--- config.mk ---
export PLATFORM = ihp-sg13g2
export DESIGN_NAME = ws2812_rx_flat
export DESIGN_NICKNAME = d
export VERILOG_FILES = /design/src/rtl/ws2812_rx_pkg.sv /design/src/rtl/ws2812_rx_if.sv /design/src/rtl/ws2812_sync_edge.sv /design/src/rtl/ws2812_rx.sv /design/src/flat_wrapper.sv
export SDC_FILE = /design/constraint.sdc
export NUM_CORES = 1
export LEC_CHECK = 0
export BUFFER_PORTS_ARGS = -buffer_cell sg13g2_buf_2
export CAP_MARGIN = 5
export CORE_UTILIZATION = 48
export CTS_CLUSTER_DIAMETER = 150
export DETAILED_ROUTE_END_ITERATION = 8
export GPL_ROUTABILITY_DRIVEN = 0
export HOLD_SLACK_MARGIN = 0.05
export PLACE_DENSITY_LB_ADDON = 0.05
export RECOVER_POWER = 100
export SLEW_MARGIN = 20
export SYNTH_ARGS = -nofsm -noshare
export SYNTH_HDL_FRONTEND = slang
export SYNTH_HIERARCHICAL = 1
export SYNTH_SLANG_ARGS = --single-unit
--- constraint.sdc ---
create_clock -name clk -period 2.6 [get_ports clk]
set_input_delay 0.65 -clock clk [delete_from_list [all_inputs] [get_ports clk]]
set_output_delay 0.65 -clock clk [all_outputs]
set_load 0.1 [all_outputs]
--- src/rtl/ws2812_rx_pkg.sv ---
// ws2812_rx_pkg: shared WS2812 timing constants at 12 MHz, receiver states and the GRB->RGB reorder.
// Both the transmitter and the receiver import these constants, so they agree on pulse widths.
package ws2812_rx_pkg;
   localparam int T0H         = 4;
   localparam int T1H         = 8;
   localparam int T0L         = 8;
   localparam int T1L         = 4;
   localparam int T_RESET_CYC = 600;
   typedef enum logic [2:0] {SYNC_WAIT, IDLE, HIGH, LOW, ERROR} state_e;
   // The wire carries G,R,B MSB first; pixels are presented as {R,G,B}.
   function automatic logic [23:0] grb_to_rgb(input logic [23:0] grb);
      return {grb[15:8], grb[23:16], grb[7:0]};
   endfunction
endpackage

--- src/rtl/ws2812_rx_if.sv ---
// ws2812_rx_if: serial line input and decoded pixel/frame outputs of the WS2812 receiver.
interface ws2812_rx_if;
   logic        din;
   logic [23:0] rgb_data;
   logic [7:0]  led_num;
   logic        pixel_valid;
   logic        frame_done;
   logic [7:0]  led_count;
   logic        overflow;
   logic        bit_error;
   modport master (output din, input rgb_data, led_num, pixel_valid, frame_done, led_count, overflow, bit_error);
   modport slave  (input din, output rgb_data, led_num, pixel_valid, frame_done, led_count, overflow, bit_error);
endinterface

--- src/rtl/ws2812_sync_edge.sv ---
// ws2812_sync_edge: 2-flop synchronizer for an asynchronous line plus registered rise/fall strobes.
module ws2812_sync_edge (
   input  logic clk,
   input  logic reset,
   input  logic d_i,
   output logic level_o,
   output logic rise_o,
   output logic fall_o
);
   logic s1_q, s2_q, d_q;
   always_ff @(posedge clk or posedge reset) begin
      if (reset) begin
         s1_q <= 1'b0;
         s2_q <= 1'b0;
         d_q  <= 1'b0;
      end else begin
         s1_q <= d_i;
         s2_q <= s1_q;
         d_q  <= s2_q;
      end
   end
   assign level_o = s2_q;
   assign rise_o  = s2_q & ~d_q;
   assign fall_o  = ~s2_q & d_q;
endmodule

--- src/rtl/ws2812_rx.sv ---
// ws2812_rx: WS2812 single-wire decoder; classifies high pulses into bits, assembles 24-bit pixels
// and detects the latch gap that ends a frame.
module ws2812_rx
   import ws2812_rx_pkg::*;
#(
   parameter int NUM_LEDS     = 16,
   parameter int T_BIT_THRESH = 6,
   parameter int T_HIGH_MIN   = 2,
   parameter int T_HIGH_MAX   = 14,
   parameter int T_RESET      = T_RESET_CYC
) (
   input logic         clk,
   input logic         reset,
   ws2812_rx_if.slave  bus
);
   localparam int LW = $clog2(T_RESET + 1);
   if (T_BIT_THRESH > T_HIGH_MAX || T_BIT_THRESH <= T_HIGH_MIN) begin : g_bad_timing
      $error("ws2812_rx: need T_HIGH_MIN < T_BIT_THRESH <= T_HIGH_MAX");
   end
   logic din_s, rise, fall;
   ws2812_sync_edge u_sync (
      .clk    (clk),
      .reset  (reset),
      .d_i    (bus.din),
      .level_o(din_s),
      .rise_o (rise),
      .fall_o (fall)
   );
   state_e          state_q, state_d;
   logic [4:0]      hcnt_q, hcnt_d;
   logic [LW-1:0]   lcnt_q, lcnt_d, lcnt_inc;
   logic [4:0]      bit_cnt_q, bit_cnt_d;
   logic [7:0]      pix_idx_q, pix_idx_d;
   logic [23:0]     sh_q, sh_d, sh_in;
   logic [23:0]     rgb_q, rgb_d;
   logic [7:0]      led_num_q, led_num_d;
   logic [7:0]      led_count_q, led_count_d;
   logic            pv_q, pv_d, fd_q, fd_d, ov_q, ov_d, be_q, be_d;
   always_ff @(posedge clk or posedge reset) begin
      if (reset) begin
         state_q     <= SYNC_WAIT;
         hcnt_q      <= '0;
         lcnt_q      <= '0;
         bit_cnt_q   <= '0;
         pix_idx_q   <= '0;
         sh_q        <= '0;
         rgb_q       <= '0;
         led_num_q   <= '0;
         led_count_q <= '0;
         pv_q        <= 1'b0;
         fd_q        <= 1'b0;
         ov_q        <= 1'b0;
         be_q        <= 1'b0;
      end else begin
         state_q     <= state_d;
         hcnt_q      <= hcnt_d;
         lcnt_q      <= lcnt_d;
         bit_cnt_q   <= bit_cnt_d;
         pix_idx_q   <= pix_idx_d;
         sh_q        <= sh_d;
         rgb_q       <= rgb_d;
         led_num_q   <= led_num_d;
         led_count_q <= led_count_d;
         pv_q        <= pv_d;
         fd_q        <= fd_d;
         ov_q        <= ov_d;
         be_q        <= be_d;
      end
   end
   // hcnt counts synchronized high cycles; at the falling strobe it equals the pulse width.
   always_comb begin
      state_d     = state_q;
      hcnt_d      = hcnt_q;
      lcnt_d      = lcnt_q;
      bit_cnt_d   = bit_cnt_q;
      pix_idx_d   = pix_idx_q;
      sh_d        = sh_q;
      rgb_d       = rgb_q;
      led_num_d   = led_num_q;
      led_count_d = led_count_q;
      pv_d        = 1'b0;
      fd_d        = 1'b0;
      ov_d        = 1'b0;
      be_d        = 1'b0;
      lcnt_inc    = (lcnt_q == LW'(T_RESET)) ? lcnt_q : lcnt_q + 1'b1;
      sh_in       = {sh_q[22:0], hcnt_q >= 5'(T_BIT_THRESH)};
      case (state_q)
         SYNC_WAIT, ERROR: begin
            lcnt_d = din_s ? '0 : lcnt_inc;
            if (!din_s && lcnt_inc == LW'(T_RESET)) begin
               state_d = IDLE;
               lcnt_d  = '0;
            end
         end
         IDLE: begin
            if (rise) begin
               state_d   = HIGH;
               hcnt_d    = 5'd1;
               bit_cnt_d = '0;
               pix_idx_d = '0;
            end
         end
         HIGH: begin
            if (hcnt_q > 5'(T_HIGH_MAX)) begin
               be_d    = 1'b1;
               state_d = ERROR;
               lcnt_d  = '0;
            end else if (fall) begin
               state_d = LOW;
               lcnt_d  = LW'(1);
               if (hcnt_q < 5'(T_HIGH_MIN)) begin
                  be_d = 1'b1;
               end else begin
                  sh_d      = sh_in;
                  bit_cnt_d = bit_cnt_q + 5'd1;
                  if (bit_cnt_q == 5'd23) begin
                     bit_cnt_d = '0;
                     rgb_d     = grb_to_rgb(sh_in);
                     led_num_d = pix_idx_q;
                     pv_d      = 1'b1;
                     ov_d      = pix_idx_q >= 8'(NUM_LEDS);
                     pix_idx_d = (pix_idx_q == 8'd255) ? pix_idx_q : pix_idx_q + 8'd1;
                  end
               end
            end else begin
               hcnt_d = (hcnt_q == 5'd31) ? hcnt_q : hcnt_q + 5'd1;
            end
         end
         LOW: begin
            if (rise) begin
               state_d = HIGH;
               hcnt_d  = 5'd1;
            end else if (lcnt_inc == LW'(T_RESET)) begin
               fd_d        = 1'b1;
               led_count_d = pix_idx_q;
               be_d        = bit_cnt_q != 5'd0;
               bit_cnt_d   = '0;
               lcnt_d      = '0;
               state_d     = IDLE;
            end else begin
               lcnt_d = lcnt_inc;
            end
         end
         default: state_d = SYNC_WAIT;
      endcase
   end
   assign bus.rgb_data    = rgb_q;
   assign bus.led_num     = led_num_q;
   assign bus.pixel_valid = pv_q;
   assign bus.frame_done  = fd_q;
   assign bus.led_count   = led_count_q;
   assign bus.overflow    = ov_q;
   assign bus.bit_error   = be_q;
endmodule
--- src/flat_wrapper.sv ---
// flat-port wrapper written by rule: the top's interface ports become plain ports
module ws2812_rx_flat import ws2812_rx_pkg::*;
#(
   parameter int NUM_LEDS     = 16,
   parameter int T_BIT_THRESH = 6,
   parameter int T_HIGH_MIN   = 2,
   parameter int T_HIGH_MAX   = 14,
   parameter int T_RESET      = T_RESET_CYC
)
  (clk, reset, bus_din, bus_rgb_data, bus_led_num, bus_pixel_valid, bus_frame_done, bus_led_count, bus_overflow, bus_bit_error);
  ws2812_rx_if bus_i ();
  input logic clk;
  input logic reset;
  input wire logic [$bits(bus_i.din)-1:0] bus_din;
  output wire logic [$bits(bus_i.rgb_data)-1:0] bus_rgb_data;
  output wire logic [$bits(bus_i.led_num)-1:0] bus_led_num;
  output wire logic [$bits(bus_i.pixel_valid)-1:0] bus_pixel_valid;
  output wire logic [$bits(bus_i.frame_done)-1:0] bus_frame_done;
  output wire logic [$bits(bus_i.led_count)-1:0] bus_led_count;
  output wire logic [$bits(bus_i.overflow)-1:0] bus_overflow;
  output wire logic [$bits(bus_i.bit_error)-1:0] bus_bit_error;
  assign bus_i.din = bus_din;
  assign bus_rgb_data = bus_i.rgb_data;
  assign bus_led_num = bus_i.led_num;
  assign bus_pixel_valid = bus_i.pixel_valid;
  assign bus_frame_done = bus_i.frame_done;
  assign bus_led_count = bus_i.led_count;
  assign bus_overflow = bus_i.overflow;
  assign bus_bit_error = bus_i.bit_error;
  ws2812_rx #(.NUM_LEDS(NUM_LEDS), .T_BIT_THRESH(T_BIT_THRESH), .T_HIGH_MIN(T_HIGH_MIN), .T_HIGH_MAX(T_HIGH_MAX), .T_RESET(T_RESET)) u_core (.clk(clk), .reset(reset), .bus(bus_i));
endmodule
# Word level (Yosys, flattened, before mapping)
# Index checks and enable logic that the tools add are counted.
[totals] input_bits=3 output_inout_bits=44 register_bits=101 word_cells=126
[op_classes] addsub=4 n_reduce_logical=18 n_eq_ne=23 muxes=54 n_lt_le_gt_ge=4 bitwise=7
[ops] op="$mux 10" n=7
[ops] op="$mux 5" n=11
[ops] op="$mux 8" n=6
[ops] op="$pmux 10 s3" n=1
[ops] op="$eq 10x10->1 const B" n=2
[ops] op="$mux 1" n=18
[ops] op="$mux 3" n=6
[ops] op="$pmux 8 s2" n=1
[ops] op="$pmux 5 s3" n=1
[ops] op="$reduce_and 7->1" n=2
[ops] op="$ne 2x1->1 const B" n=6
[ops] op="$ne 2x2->1 const B" n=6
[ops] op="$pmux 3 s4" n=1
[ops] op="$add 10x1->10 const B" n=1
[ops] op="$add 5x1->5 const B" n=2
[ops] op="$eq 5x5->1 const B" n=2
[ops] op="$pmux 5 s2" n=1
[ops] op="$reduce_and 5->1" n=2
[ops] op="$add 8x1->8 const B" n=1
[ops] op="$eq 8x8->1 const B" n=1
[ops] op="$ge 8x5->1 const B" n=1
[ops] op="$reduce_and 4->1" n=2
[ops] op="$eq 3x2->1 const B" n=2
[ops] op="$ne 3x1->1 const B" n=2
[ops] op="other kinds (16)" n=25

# Logic depth before layout (Yosys ltp)
# Gate-level depths: netlist (run 1).
[logic_depth] depth_word=7 depth_mapped=9 mapped_depth_nobuf=7

# Modules after synthesis
# The synthesis (run 1) kept the hierarchy.
[by_module_without_submodules] mod="ws2812_rx" instances=1 area_each_um2=8131.8 cells_per_inst=395 seq_area_each_um2=4800.9
[by_module_without_submodules] mod="ws2812_sync_edge" instances=1 area_each_um2=170.6 cells_per_inst=6 seq_area_each_um2=147.0

# Least setup slack after synthesis (run 1)
# Ideal clock, no wire load.
[synth_path] path_kind="register to register" startpoint="reg u_core.lcnt_q[0]" endpoint="reg u_core.led_count_q[0] (netlist: u_core/bus.led_count[0])" path_stages_with_launch=10 setup_time_ns=0.126 required_ns=2.474 slack_ns=1.350 path_buffers=4 synth_period_minus_slack_ns=1.250 t_arrival_ns=1.124 cell_sequence="dfrbpq_1 > buf_8 > and3_1 > buf_2 > nand4_1 > a22oi_1 > buf_4 > or3_1 > buf_8 > mux2_1"
[synth_between] elab_chain_len=4 elab_cells_between_ends=5 classes_between="1 x add/sub; 2 x eq/ne; 1 x mux; 1 x reduce/logical"
[synth_rtl] element="from (decl)" line_no="ws2812_rx.sv:31" source="logic [LW-1:0] lcnt_q, lcnt_d, lcnt_inc;"
[synth_rtl] element="from (signal assigned)" line_no="ws2812_rx.sv:57" source="lcnt_q <= lcnt_d;"
[synth_rtl] element="$add 10x1->10 / $eq 10x10->1 (equally long branches)" line_no="ws2812_rx.sv:85" source="lcnt_inc = (lcnt_q == LW'(T_RESET)) ? lcnt_q : lcnt_q + 1'b1;"
[synth_rtl] element="$mux 10 (*)" line_no="ws2812_rx.sv:85"
[synth_rtl] element="$eq 10x10->1 (*)" line_no="ws2812_rx.sv:133" source="end else if (lcnt_inc == LW'(T_RESET)) begin"
[synth_rtl] element="$reduce_and 3->1 (no line) (*)"
[synth_rtl] element="to (signal assigned)" line_no="ws2812_rx.sv:63" source="led_count_q <= led_count_d;"
[synth_rtl] element="to (decl)" line_no="ws2812_rx.sv:37" source="logic [7:0] led_count_q, led_count_d;"
# Every way passes the cells marked *; elsewhere a longest branch is shown, timed or not.
# A chain may end at the register's enable or synchronous reset.

# Worst setup path after layout (run 1)
[layout_path] startpoint="reg u_core.state_q[1]" endpoint="reg u_core.rgb_q[11] (netlist: u_core/bus.rgb_data[11])"
[layout_between] elab_chain_len=2
[layout_rtl] element="from (decl)" line_no="ws2812_rx.sv:29" source="state_e state_q, state_d;"
[layout_rtl] element="from (signal assigned)" line_no="ws2812_rx.sv:55" source="state_q <= state_d;"
[layout_rtl] element="$eq 3x2->1" line_no="ws2812_rx.sv:87" source="case (state_q)"
[layout_rtl] element="$reduce_and 5->1 (no line)"
[layout_rtl] element="to (signal assigned)" line_no="ws2812_rx.sv:61" source="rgb_q <= rgb_d;"
[layout_rtl] element="to (decl)" line_no="ws2812_rx.sv:35" source="logic [23:0] rgb_q, rgb_d;"
# No other way between the ends.

==> results of run 1 <==
[layer usage]
metal | share of wire [%] | vias to the layer above
Metal5 | 0.032 | -
Metal4 | 0.94 | 3
Metal1 | - | 1667
Metal2 | 53 | 1411
Metal3 | 46 | 50
[registers in the layout, summed over array words and instances (netlist names)]
name and cells:
u_core/bit_cnt_q 5, u_core/bus.bit_error 1, u_core/bus.frame_done 1, u_core/bus.led_count 8, u_core/bus.led_num 8, u_core/bus.overflow 1
u_core/bus.pixel_valid 1, u_core/bus.rgb_data 24, u_core/hcnt_q 5, u_core/lcnt_q 10, u_core/pix_idx_q 8, u_core/sh_q 23
u_core/state_q 3, u_core/u_sync/d_q 1, u_core/u_sync/level_o 1, u_core/u_sync/s1_q 1
[critical path: cells and delay by family (launching register included)]
kind	cells	cell delay (ns)
simple gates	3	0.91
buf+inv	2	0.43
flops	1	0.22
mux	1	0.17
[cells in the final DEF (no fill, tap or decap), types with 5 or more instances in the layout]
cell type    n
and3_1       5
buf_8       16
nor2b_1      6
o21ai_1     38
nor2_1      21
a22oi_1      8
and2_1      10
buf_1       80
dfrbpq_1   101
inv_1       32
nand2_1     33
nand4_1      9
a21o_1       9
mux2_1      60
a21oi_1     14
a221oi_1     6
or2_1        5
nand3_1     17
[through the flow]
| step | hold slack (ns) | power [W] | worst slack (ns) | cell area [um^2] | utilization [%] |
|---|---|---|---|---|---|
| floorplan | 0.1836 | 0.002168 | 0.05381 | 8303 | - |
| global placement | 0.1865 | 0.002176 | 0.8617 | 8735 | 51.86 |
| detailed placement | 0.1878 | 0.002178 | 0.7986 | 8735 | 51.86 |
| CTS | 0.1984 | 0.003038 | 0.7999 | 9186 | 54.55 |
| global route | 0.2043 | 0.003096 | 0.5955 | 9092 | 53.99 |
| finish | 0.1965 | 0.003014 | 0.7676 | 9092 | 53.99 |
[power groups by stage]
stage | clock network [W] | registers, W | logic (W)
finish | 0.000862 | 0.00211 | 0.0000437
global route | 0.000940 | 0.00211 | 0.0000497
CTS | 0.000885 | 0.00211 | 0.0000452
detailed placement | 0 | 0.00213 | 0.0000450
global placement | 0 | 0.00213 | 0.0000440
floorplan | 0 | 0.00214 | 0.0000302
[cell type report]
type / instances / area [um^2] / area share (%)
sequential: 101 / 4948 / 54.42
multi-input combinational: 259 / 2970 / 32.67
timing repair buffer: 81 / 589.7 / 6.486
clock buffer: 17 / 391.9 / 4.311
inverter: 22 / 132.5 / 1.457
clock inverter: 11 / 59.88 / 0.6586
[worst max path at each step]
stage | start | endpoint | slack [ns] | cells after the start
2_1_floorplan | reset | u_core/bit_cnt_q[0]$_DFFE_PP0P_ | 0.05 | 1
3_3_place_gp | u_core/state_q[1]$_DFFE_PP0P_ | u_core/bus.rgb_data[10]$_DFFE_PP0P_ | 0.86 | 6
3_5_place_dp | u_core/state_q[1]$_DFFE_PP0P_ | u_core/bus.rgb_data[11]$_DFFE_PP0P_ | 0.80 | 6
4_1_cts | u_core/state_q[1]$_DFFE_PP0P_ | u_core/bus.rgb_data[11]$_DFFE_PP0P_ | 0.80 | 6
5_1_grt | u_core/state_q[1]$_DFFE_PP0P_ | u_core/bus.rgb_data[10]$_DFFE_PP0P_ | 0.60 | 6
6_report | u_core/state_q[1]$_DFFE_PP0P_ | u_core/bus.rgb_data[11]$_DFFE_PP0P_ | 0.77 | 6
[cell usage after synthesis]
cell type | number | share of area (%)
xor2_1 | 2 | 0.35
nor2_1 | 20 | 1.7
nand3_1 | 17 | 1.9
nor2b_2 | 1 | 0.15
a21o_1 | 9 | 1.4
nand2_2 | 1 | 0.13
or2_1 | 5 | 0.55
nand3b_1 | 3 | 0.46
nor3_1 | 3 | 0.33
mux2_1 | 60 | 13
a221oi_1 | 6 | 1.0
buf_8 | 4 | 1.1
and2_1 | 10 | 1.1
or3_1 | 3 | 0.46
buf_4 | 4 | 0.70
nor2_2 | 1 | 0.13
dfrbpq_1 | 101 | 60
o21ai_1 | 38 | 4.2
inv_1 | 21 | 1.4
a22oi_1 | 8 | 1.0
nor2b_1 | 5 | 0.55
nand4_1 | 9 | 1.2
a21oi_1 | 14 | 1.5
buf_1 | 6 | 0.52
nor4_2 | 1 | 0.26
and4_1 | 2 | 0.35
nor4_1 | 2 | 0.26
buf_2 | 5 | 0.55
nand2b_1 | 2 | 0.22
nand2_1 | 32 | 2.8
and3_1 | 5 | 0.76
inv_8 | 1 | 0.22
[cells by family after synthesis]
family                 count (synthesis)
buffers and inverters                 41
multiplexers                          60
AND/OR/NAND/NOR                      122
XOR/XNOR                               2
AO/OA/AOI/OAI                         75
flip-flops                           101
==> impl_metrics.py, run 1 <==
metrics = {
    "synth": {
        "synth_compound_area_share_pct": 9.153,
        "synth_comb_area_leader": "simple AND/OR/NAND/NOR gates",
        "synth_xor_xnor_area_share_pct": 0.3497,
        "ys_types": 32,
        "syn_inst": 401,
        "netlist_area_mm2": 0.008303,
        "synthMuxAreaShare_pct": 13.11,
        "syn-num-nets": 404,
        "yosys.area_share.simple_pct": 13.29,
        "synth_seq_cells": 101,
        "ys_seq_area_share_pct": 59.60,
        "syn_area_per_cell_um2": 20.70,
        "ys_warn_count": 5,
    },
    "setup_path": {
        "crit_path_frequent_cell": "buf_1",
        "cp-end-kind": "register",
        "rr_startpoint": "u_core/state_q[1]$_DFFE_PP0P_",
        "critical_path_class": "reg2reg",
        "crit_chain": "nor2b_1 > and4_1 > nand4_1 > buf_1 > buf_1 > mux2_1",
        "rr_worst_depth": 6,
        "slowest_delay_ns": 0.39,
        "regToRegEndpoint": "u_core/bus.rgb_data[11]$_DFFE_PP0P_",
        "crit_path_top_delay_cell": "nand4_1",
        "r2r_slack_ns": 0.77,
        "start_kind": "register",
        "cp.arrival_ns": 2.05,
        "crit_fanout": 8,
        "cp.required_ns": 2.82,
    },
    "grt": {
        "use_metal2_pct": 15.81,
        "track_usage_pct": 6.459,
        "grt_pass1_vias": 3291,
        "grt_max_degree": 17,
        "metal4_usage_pct": 0,
        "grt_pass1_wl_um": 21020,
        "busiest_layer": "Metal2",
        "grt-ovfl-total": 0,
        "grt_use_metal3_pct": 10.60,
        "antenna_found_initial": 0,
    },
    "power": {
        "power_density_mw_per_mm2": 331.5,
        "ir_drop_v": 0.003746,
        "power_frac_seq_pct": 70.0,
        "p_clk_share_pct": 28.6,
        "cellInternalPower_w": 0.002592,
        "combPwrFrac_pct": 1.4,
        "p_sw_w": 0.0004213,
        "power_leakage_nw": 525.5,
        "switching_share_pct": 13.98,
    },
    "timing": {
        "min_period_over_period_pct": 70.48,
        "finalSetupViolCount": 0,
        "drv_fanout": 1,
        "drv_slew": 0,
        "max_freq_ghz": 0.5457,
        "finalHoldViolCount": 0,
        "min_period_ns": 1.832,
        "clock_skew_ns": 0.003411,
        "final.setup.tns_ns": 0,
        "rsz0062_at_grt": "false",
        "relSlewSlack_pct": 82.92,
        "worst_slew_pin_slew_ns": 0.4283,
    },
    "floorplan": {
        "ioPinCount": 47,
        "dieArea_mm2": 0.02773,
        "die_h_um": 166.5,
        "die_x_um": 166.5,
        "initial_core_util_pct": 49.30,
        "core-area_mm2": 0.01684,
        "taps": 0,
        "rows": 34,
    },
    "clock_network": {
        "postCtsSetupBuffers": 0,
        "root_buffer": "buf_4",
        "worstSkewPairLatency_ns": 0.34,
        "cts_tree": "done",
        "clock_sinks": 101,
        "cts-hold-fix-buffers": 0,
        "numCtsBuffers": 17,
        "clk_pin_slew_ns": 0.04,
        "h-tree-depth": 4,
        "clockBufferDepth": 2,
        "cts_resized": 0,
    },
    "placement": {
        "dp_cells": 463,
        "dp_hpwl_um": 9248,
        "io_buffers": 46,
    },
    "route": {
        "drc_errors": 0,
        "first_pass_iters": 4,
        "wl_metal2_um": 6677,
        "metal3_length_um": 5884,
        "via_per_inst": 6.377,
        "via_count": 3131,
        "drt_wl_total_um": 12690,
        "wire_per_inst_um": 25.84,
        "first_iter_violations": 141,
        "final_antenna_net_count": 0,
        "wl_metal4_um": 119,
    },
    "layout": {
        "synthToLayoutAreaGrowth_pct": 9.506,
        "fill_cells": 934,
        "finalNetCount": 485,
        "antenna_cells": 0,
        "drive_gt1_share_pct": 4.073,
        "layout.cells.non_filler": 491,
    },
    "status": {
        "violations": "max-fanout violations",
        "status": "finished, violations left",
    },
    "worst_hold_path": {
        "hold_path_class": "reg2reg",
        "hp-start": "u_core/u_sync/s1_q$_DFF_PP0_",
        "holdPathStages": 0,
        "hold_end": "u_core/u_sync/level_o$_DFF_PP0_",
    },
    "run": {
        "cap_violations": 0,
    },
}
No activity file was read; power rests on OpenSTA's default activity.
==> run 2: changes to the inputs <==
==> constraint.sdc (replaced) <==
create_clock -name clk -period 1.8 [get_ports clk]
set_input_delay 0.45 -clock clk [delete_from_list [all_inputs] [get_ports clk]]
set_output_delay 0.45 -clock clk [all_outputs]
set_load 0.1 [all_outputs]
==> impl_metrics.py, run 2 (same netlist as run 1, synthesis figures left out) <==
metrics = {
    "setup_path": {
        "critical_path_class": "reg2reg",
        "crit_fanout": 8,
        "cp.required_ns": 2.01,
        "start_kind": "register",
        "r2r_slack_ns": 0.18,
        "cp.arrival_ns": 1.83,
        "cp-end-kind": "register",
    },
    "timing": {
        "rsz0062_at_grt": "false",
        "clock_skew_ns": 0.003976,
        "final.setup.tns_ns": 0,
        "finalHoldViolCount": 0,
        "worst_slew_pin_slew_ns": 0.4282,
        "min_period_ns": 1.621,
        "whs_ns": 0.1952,
        "relSlewSlack_pct": 82.92,
        "drv_slew": 0,
        "finalSetupViolCount": 0,
        "min_period_over_period_pct": 90.07,
        "drv_fanout": 1,
        "max_freq_ghz": 0.6168,
    },
    "status": {
        "violations": "max-fanout violations",
        "status": "finished, violations left",
    },
    "route": {
        "via_count": 3091,
        "drt_wl_total_um": 12510,
        "via_per_inst": 6.207,
        "wire_per_inst_um": 25.12,
        "first_pass_iters": 6,
        "drc_errors": 0,
        "final_antenna_net_count": 0,
        "first_iter_violations": 125,
    },
    "clock_network": {
        "cts_tree": "done",
        "numCtsBuffers": 17,
        "cts_resized": 0,
        "clockBufferDepth": 2,
        "h-tree-depth": 4,
        "root_buffer": "buf_4",
        "clock_sinks": 101,
        "worstSkewPairLatency_ns": 0.34,
        "cts-hold-fix-buffers": 0,
        "clk_pin_slew_ns": 0.04,
        "postCtsSetupBuffers": 0,
    },
    "power": {
        "p_clk_share_pct": 28.6,
        "p_sw_w": 0.0006092,
        "power_density_mw_per_mm2": 476.1,
        "power_frac_seq_pct": 70.0,
        "combPwrFrac_pct": 1.4,
        "ir_drop_v": 0.003426,
        "switching_share_pct": 13.99,
        "power_leakage_nw": 524.4,
        "cellInternalPower_w": 0.003745,
    },
    "placement": {
        "dp_cells": 470,
        "io_buffers": 46,
        "dp_hpwl_um": 9140,
    },
    "grt": {
        "antenna_found_initial": 0,
        "track_usage_pct": 6.438,
        "grt_pass1_wl_um": 20890,
        "grt-ovfl-total": 0,
        "grt_max_degree": 17,
        "grt_pass1_vias": 3315,
    },
    "layout": {
        "mostFrequentLayoutCell": "dfrbpq_1",
        "drive_gt1_share_pct": 4.217,
        "largest_reg_flops": 24,
        "fill_cells": 922,
        "synthToLayoutAreaGrowth_pct": 10.16,
        "final_cell_mix": "101 x dfrbpq_1, 87 x buf_1, 60 x mux2_1",
        "layout.cells.non_filler": 498,
        "antenna_cells": 0,
        "multiInputGateArea_mm2": 0.002974,
        "ff_latch_area_mm2": 0.004948,
        "finalNetCount": 492,
    },
    "floorplan": {
        "initial_core_util_pct": 49.30,
        "die_x_um": 166.5,
        "ioPinCount": 47,
        "die_h_um": 166.5,
        "rows": 34,
        "core-area_mm2": 0.01684,
        "taps": 0,
        "dieArea_mm2": 0.02773,
    },
    "run": {
        "cap_violations": 0,
    },
    "worst_hold_path": {
        "hold_path_class": "reg2reg",
    },
}
[run 2: cell types whose count changed in the layout (fill, tap and decap cells not counted), sizes merged]
cell and delta:
buf +7
[run 2: layout make-up]
class	instances	area share (%)
flip-flops and latches	101	54.10
multi-input cells	259	32.51
repair buffers	88	7.003
clock buffers	17	4.285
inverters	22	1.448
clock inverters	11	0.6546
[run 2: layer usage]
layer	track usage, %	wire length [um]	share of wire [%]	up-vias
Metal5	0	0	0	-
Metal4	0	60	0.48	0
Metal3	10.57	5746	46	21
Metal2	15.76	6703	54	1389
Metal1	-	-	-	1681
[run 2: critical path, cell delays in order, from the launching register on]
cell,delay [ns]
dfrbpq_1,0.22
nor2b_2,0.17
and4_1,0.29
nand4_1,0.12
buf_1,0.17
buf_1,0.15
buf_1,0.16
or2_1,0.13
a22oi_1,0.08
[run 2: path summary, 6_finish.rpt]
kind,startpoint,endpoint,cells past startpoint
worst max-delay path,u_core/state_q[1]$_DFFE_PP0P_,u_core/pix_idx_q[5]$_DFFE_PP0P_,8
worst max register to register,u_core/state_q[1]$_DFFE_PP0P_,u_core/pix_idx_q[5]$_DFFE_PP0P_,8
worst min register to register,u_core/u_sync/s1_q$_DFF_PP0_,u_core/u_sync/level_o$_DFF_PP0_,0
max in group asynchronous,reset,u_core/pix_idx_q[1]$_DFFE_PP0P_,4
min in group asynchronous,reset,u_core/u_sync/s1_q$_DFF_PP0_,2
worst min-delay path,u_core/u_sync/s1_q$_DFF_PP0_,u_core/u_sync/level_o$_DFF_PP0_,0
[run 2: through the flow]
stage / utilization, % / worst slack (ns) / power (W) / instance area (um^2)
after CTS: 54.90 / 0.2467 / 0.004400 / 9246
after global routing: 54.31 / 0.05171 / 0.004486 / 9146
after detailed placement: 52.22 / 0.2691 / 0.003146 / 8794
final: 54.31 / 0.1787 / 0.004355 / 9146
after floorplan: - / 0.2856 / 0.003124 / 8305
after global placement: 52.22 / 0.3011 / 0.003145 / 8794
[run 2: power by group through the flow]
stage | Sequential (W) | Combinational, W | Clock, W
5_1_grt | 0.00304 | 0.0000720 | 0.00137
6_report | 0.00305 | 0.0000630 | 0.00125
3_5_place_dp | 0.00308 | 0.0000649 | 0
3_3_place_gp | 0.00308 | 0.0000636 | 0
2_1_floorplan | 0.00308 | 0.0000437 | 0
4_1_cts | 0.00304 | 0.0000652 | 0.00129
==> run 3: changes to the inputs <==
--- a/config.mk
+++ b/config.mk
@@ -13,7 +13,7 @@
 export GPL_ROUTABILITY_DRIVEN = 0
 export HOLD_SLACK_MARGIN = 0.05
 export PLACE_DENSITY_LB_ADDON = 0.05
-export RECOVER_POWER = 100
+export RECOVER_POWER = 25
 export SLEW_MARGIN = 20
 export SYNTH_ARGS = -nofsm -noshare
 export SYNTH_HDL_FRONTEND = slang
==> impl_metrics.py, run 3 (same netlist as run 1, synthesis figures left out) <==
metrics = {
    "status": {
        "status": "finished, violations left",
        "violations": "max-fanout violations",
    },
    "setup_path": {
        "critical_path_class": "reg2reg",
        "crit_chain": "nor2b_1 > inv_1 > nor2_1 > nand4_1 > buf_2 > buf_1 > buf_2 > or2_1 > a22oi_1",
        "rr_startpoint": "u_core/u_sync/level_o$_DFF_PP0_",
        "crit_fanout": 8,
        "cp-startpoint": "u_core/u_sync/level_o$_DFF_PP0_",
        "critPathBufInv": 4,
        "crit_path_top_delay_cell": "dfrbpq_1",
        "crit_path_frequent_cell": "buf_2",
        "cp.arrival_ns": 1.77,
        "rr_worst_depth": 9,
        "cp.required_ns": 2.01,
        "start_kind": "register",
        "r2r_slack_ns": 0.24,
        "cp-endpoint": "u_core/pix_idx_q[5]$_DFFE_PP0P_",
        "cp-end-kind": "register",
        "slowest_delay_ns": 0.22,
        "critical_path.top_delay_family": "simple AND/OR/NAND/NOR gates",
        "regToRegEndpoint": "u_core/pix_idx_q[5]$_DFFE_PP0P_",
        "cp.depth": 9,
    },
    "timing": {
        "finalWorstSetupSlack_ns": 0.2420,
        "finalSetupViolCount": 0,
        "drv_slew": 0,
        "drv_fanout": 1,
        "relSlewSlack_pct": 85.13,
        "worst_slew_pin_slew_ns": 0.3729,
        "clock_skew_ns": 0.003973,
        "min_period_over_period_pct": 86.56,
        "min_period_ns": 1.558,
        "whs_ns": 0.1944,
        "max_freq_ghz": 0.6418,
        "rsz0062_at_grt": "false",
        "final.setup.tns_ns": 0,
        "finalHoldViolCount": 0,
    },
    "route": {
        "drc_errors": 0,
        "first_pass_iters": 6,
        "via_count": 3083,
        "first_iter_violations": 132,
        "wire_per_inst_um": 25.16,
        "via_per_inst": 6.191,
        "drt_wl_total_um": 12530,
        "final_antenna_net_count": 0,
    },
    "layout": {
        "finalNetCount": 492,
        "synthToLayoutAreaGrowth_pct": 11.30,
        "drive_gt1_share_pct": 14.26,
        "multiInputGateArea_mm2": 0.002981,
        "mostFrequentLayoutCell": "dfrbpq_1",
        "ff_latch_area_mm2": 0.004948,
        "largest_reg_flops": 24,
        "final_cell_mix": "101 x dfrbpq_1, 60 x mux2_1, 49 x buf_2",
        "fill_cells": 905,
        "antenna_cells": 0,
    },
    "clock_network": {
        "cts-hold-fix-buffers": 0,
        "clock_sinks": 101,
        "numCtsBuffers": 17,
        "clockBufferDepth": 2,
        "clk_pin_slew_ns": 0.04,
        "cts_tree": "done",
        "worstSkewPairLatency_ns": 0.34,
        "root_buffer": "buf_4",
        "h-tree-depth": 4,
        "cts_resized": 0,
        "postCtsSetupBuffers": 0,
    },
    "floorplan": {
        "ioPinCount": 47,
        "dieArea_mm2": 0.02773,
        "taps": 0,
        "initial_core_util_pct": 49.30,
        "die_x_um": 166.5,
        "rows": 34,
        "core-area_mm2": 0.01684,
        "die_h_um": 166.5,
    },
    "grt": {
        "antenna_found_initial": 0,
        "grt_pass1_vias": 3315,
        "track_usage_pct": 6.438,
        "grt-ovfl-total": 0,
        "grt_pass1_wl_um": 20890,
        "grt_max_degree": 17,
    },
    "run": {
        "cap_violations": 0,
    },
    "placement": {
        "io_buffers": 46,
        "dp_hpwl_um": 9140,
        "dp_worst_setup_slack_ns": 0.2691,
    },
    "power": {
        "power_leakage_nw": 524.7,
        "ir_drop_v": 0.003364,
        "power_density_mw_per_mm2": 470.9,
    },
    "worst_hold_path": {
        "hold_path_class": "reg2reg",
    },
}
-- run 3: cell count changes in the layout (fill, tap and decap cells not counted) --
cell,delta
buf_1,-48
buf_2,+48
nand2_1,-1
nand2_2,+1
nor2_1,-1
nor2_2,+1
-- run 3: worst min path at each step --
stage	from	end	slack, ns	depth (start not counted)
floorplan	u_core/u_sync/s1_q$_DFF_PP0_	u_core/u_sync/level_o$_DFF_PP0_	0.18	0
global placement	u_core/u_sync/s1_q$_DFF_PP0_	u_core/u_sync/level_o$_DFF_PP0_	0.18	0
detailed placement	u_core/u_sync/s1_q$_DFF_PP0_	u_core/u_sync/level_o$_DFF_PP0_	0.19	0
CTS	bus_din	u_core/u_sync/s1_q$_DFF_PP0_	0.18	1
global route	bus_din	u_core/u_sync/s1_q$_DFF_PP0_	0.16	1
finish	u_core/u_sync/s1_q$_DFF_PP0_	u_core/u_sync/level_o$_DFF_PP0_	0.19	0
-- run 3: power breakdown --
group / total, W / switching, W / internal (W)
combinational: 0.0000629 / 0.0000460 / 0.0000169
sequential: 0.00305 / 0.00000722 / 0.00304
clock: 0.00124 / 0.000553 / 0.000689
total: 0.00435 / 0.000606 / 0.00375
-- run 3: area by class of cell --
type | count | share of cell area (%)
timing repair buffer | 88 | 7.874
inverter | 22 | 1.433
multi-input combinational | 259 | 32.26
clock buffer | 17 | 4.241
clock inverter | 11 | 0.6479
sequential | 101 | 53.54
-- run 3: stage by stage --
step / cell area, um^2 / total power [W] / utilization, % / instances
3_5_place_dp: 8794 / 0.003146 / 52.22 / 470
3_3_place_gp: 8794 / 0.003145 / 52.22 / 470
5_1_grt: 9241 / 0.004486 / 54.87 / 498
6_report: 9241 / 0.004352 / 54.87 / 498
2_1_floorplan: 8305 / 0.003124 / - / 401
4_1_cts: 9246 / 0.004400 / 54.90 / 498
-- run 3: per-layer routing --
layer | vias to the layer above | wire length (um) | track usage [%]
Metal5 | - | 0 | 0
Metal4 | 0 | 59 | 0
Metal3 | 20 | 5742 | 10.57
Metal2 | 1381 | 6727 | 15.76
Metal1 | 1682 | - | -
-- run 3: worst register-to-register path, delay by kind of cell, from the launching register on --
kind	cells	stage delay (ns)
buffers and inverters	4	0.54
AND/OR/NAND/NOR	4	0.59
AO/OA/AOI/OAI	1	0.08
flip-flops	1	0.22
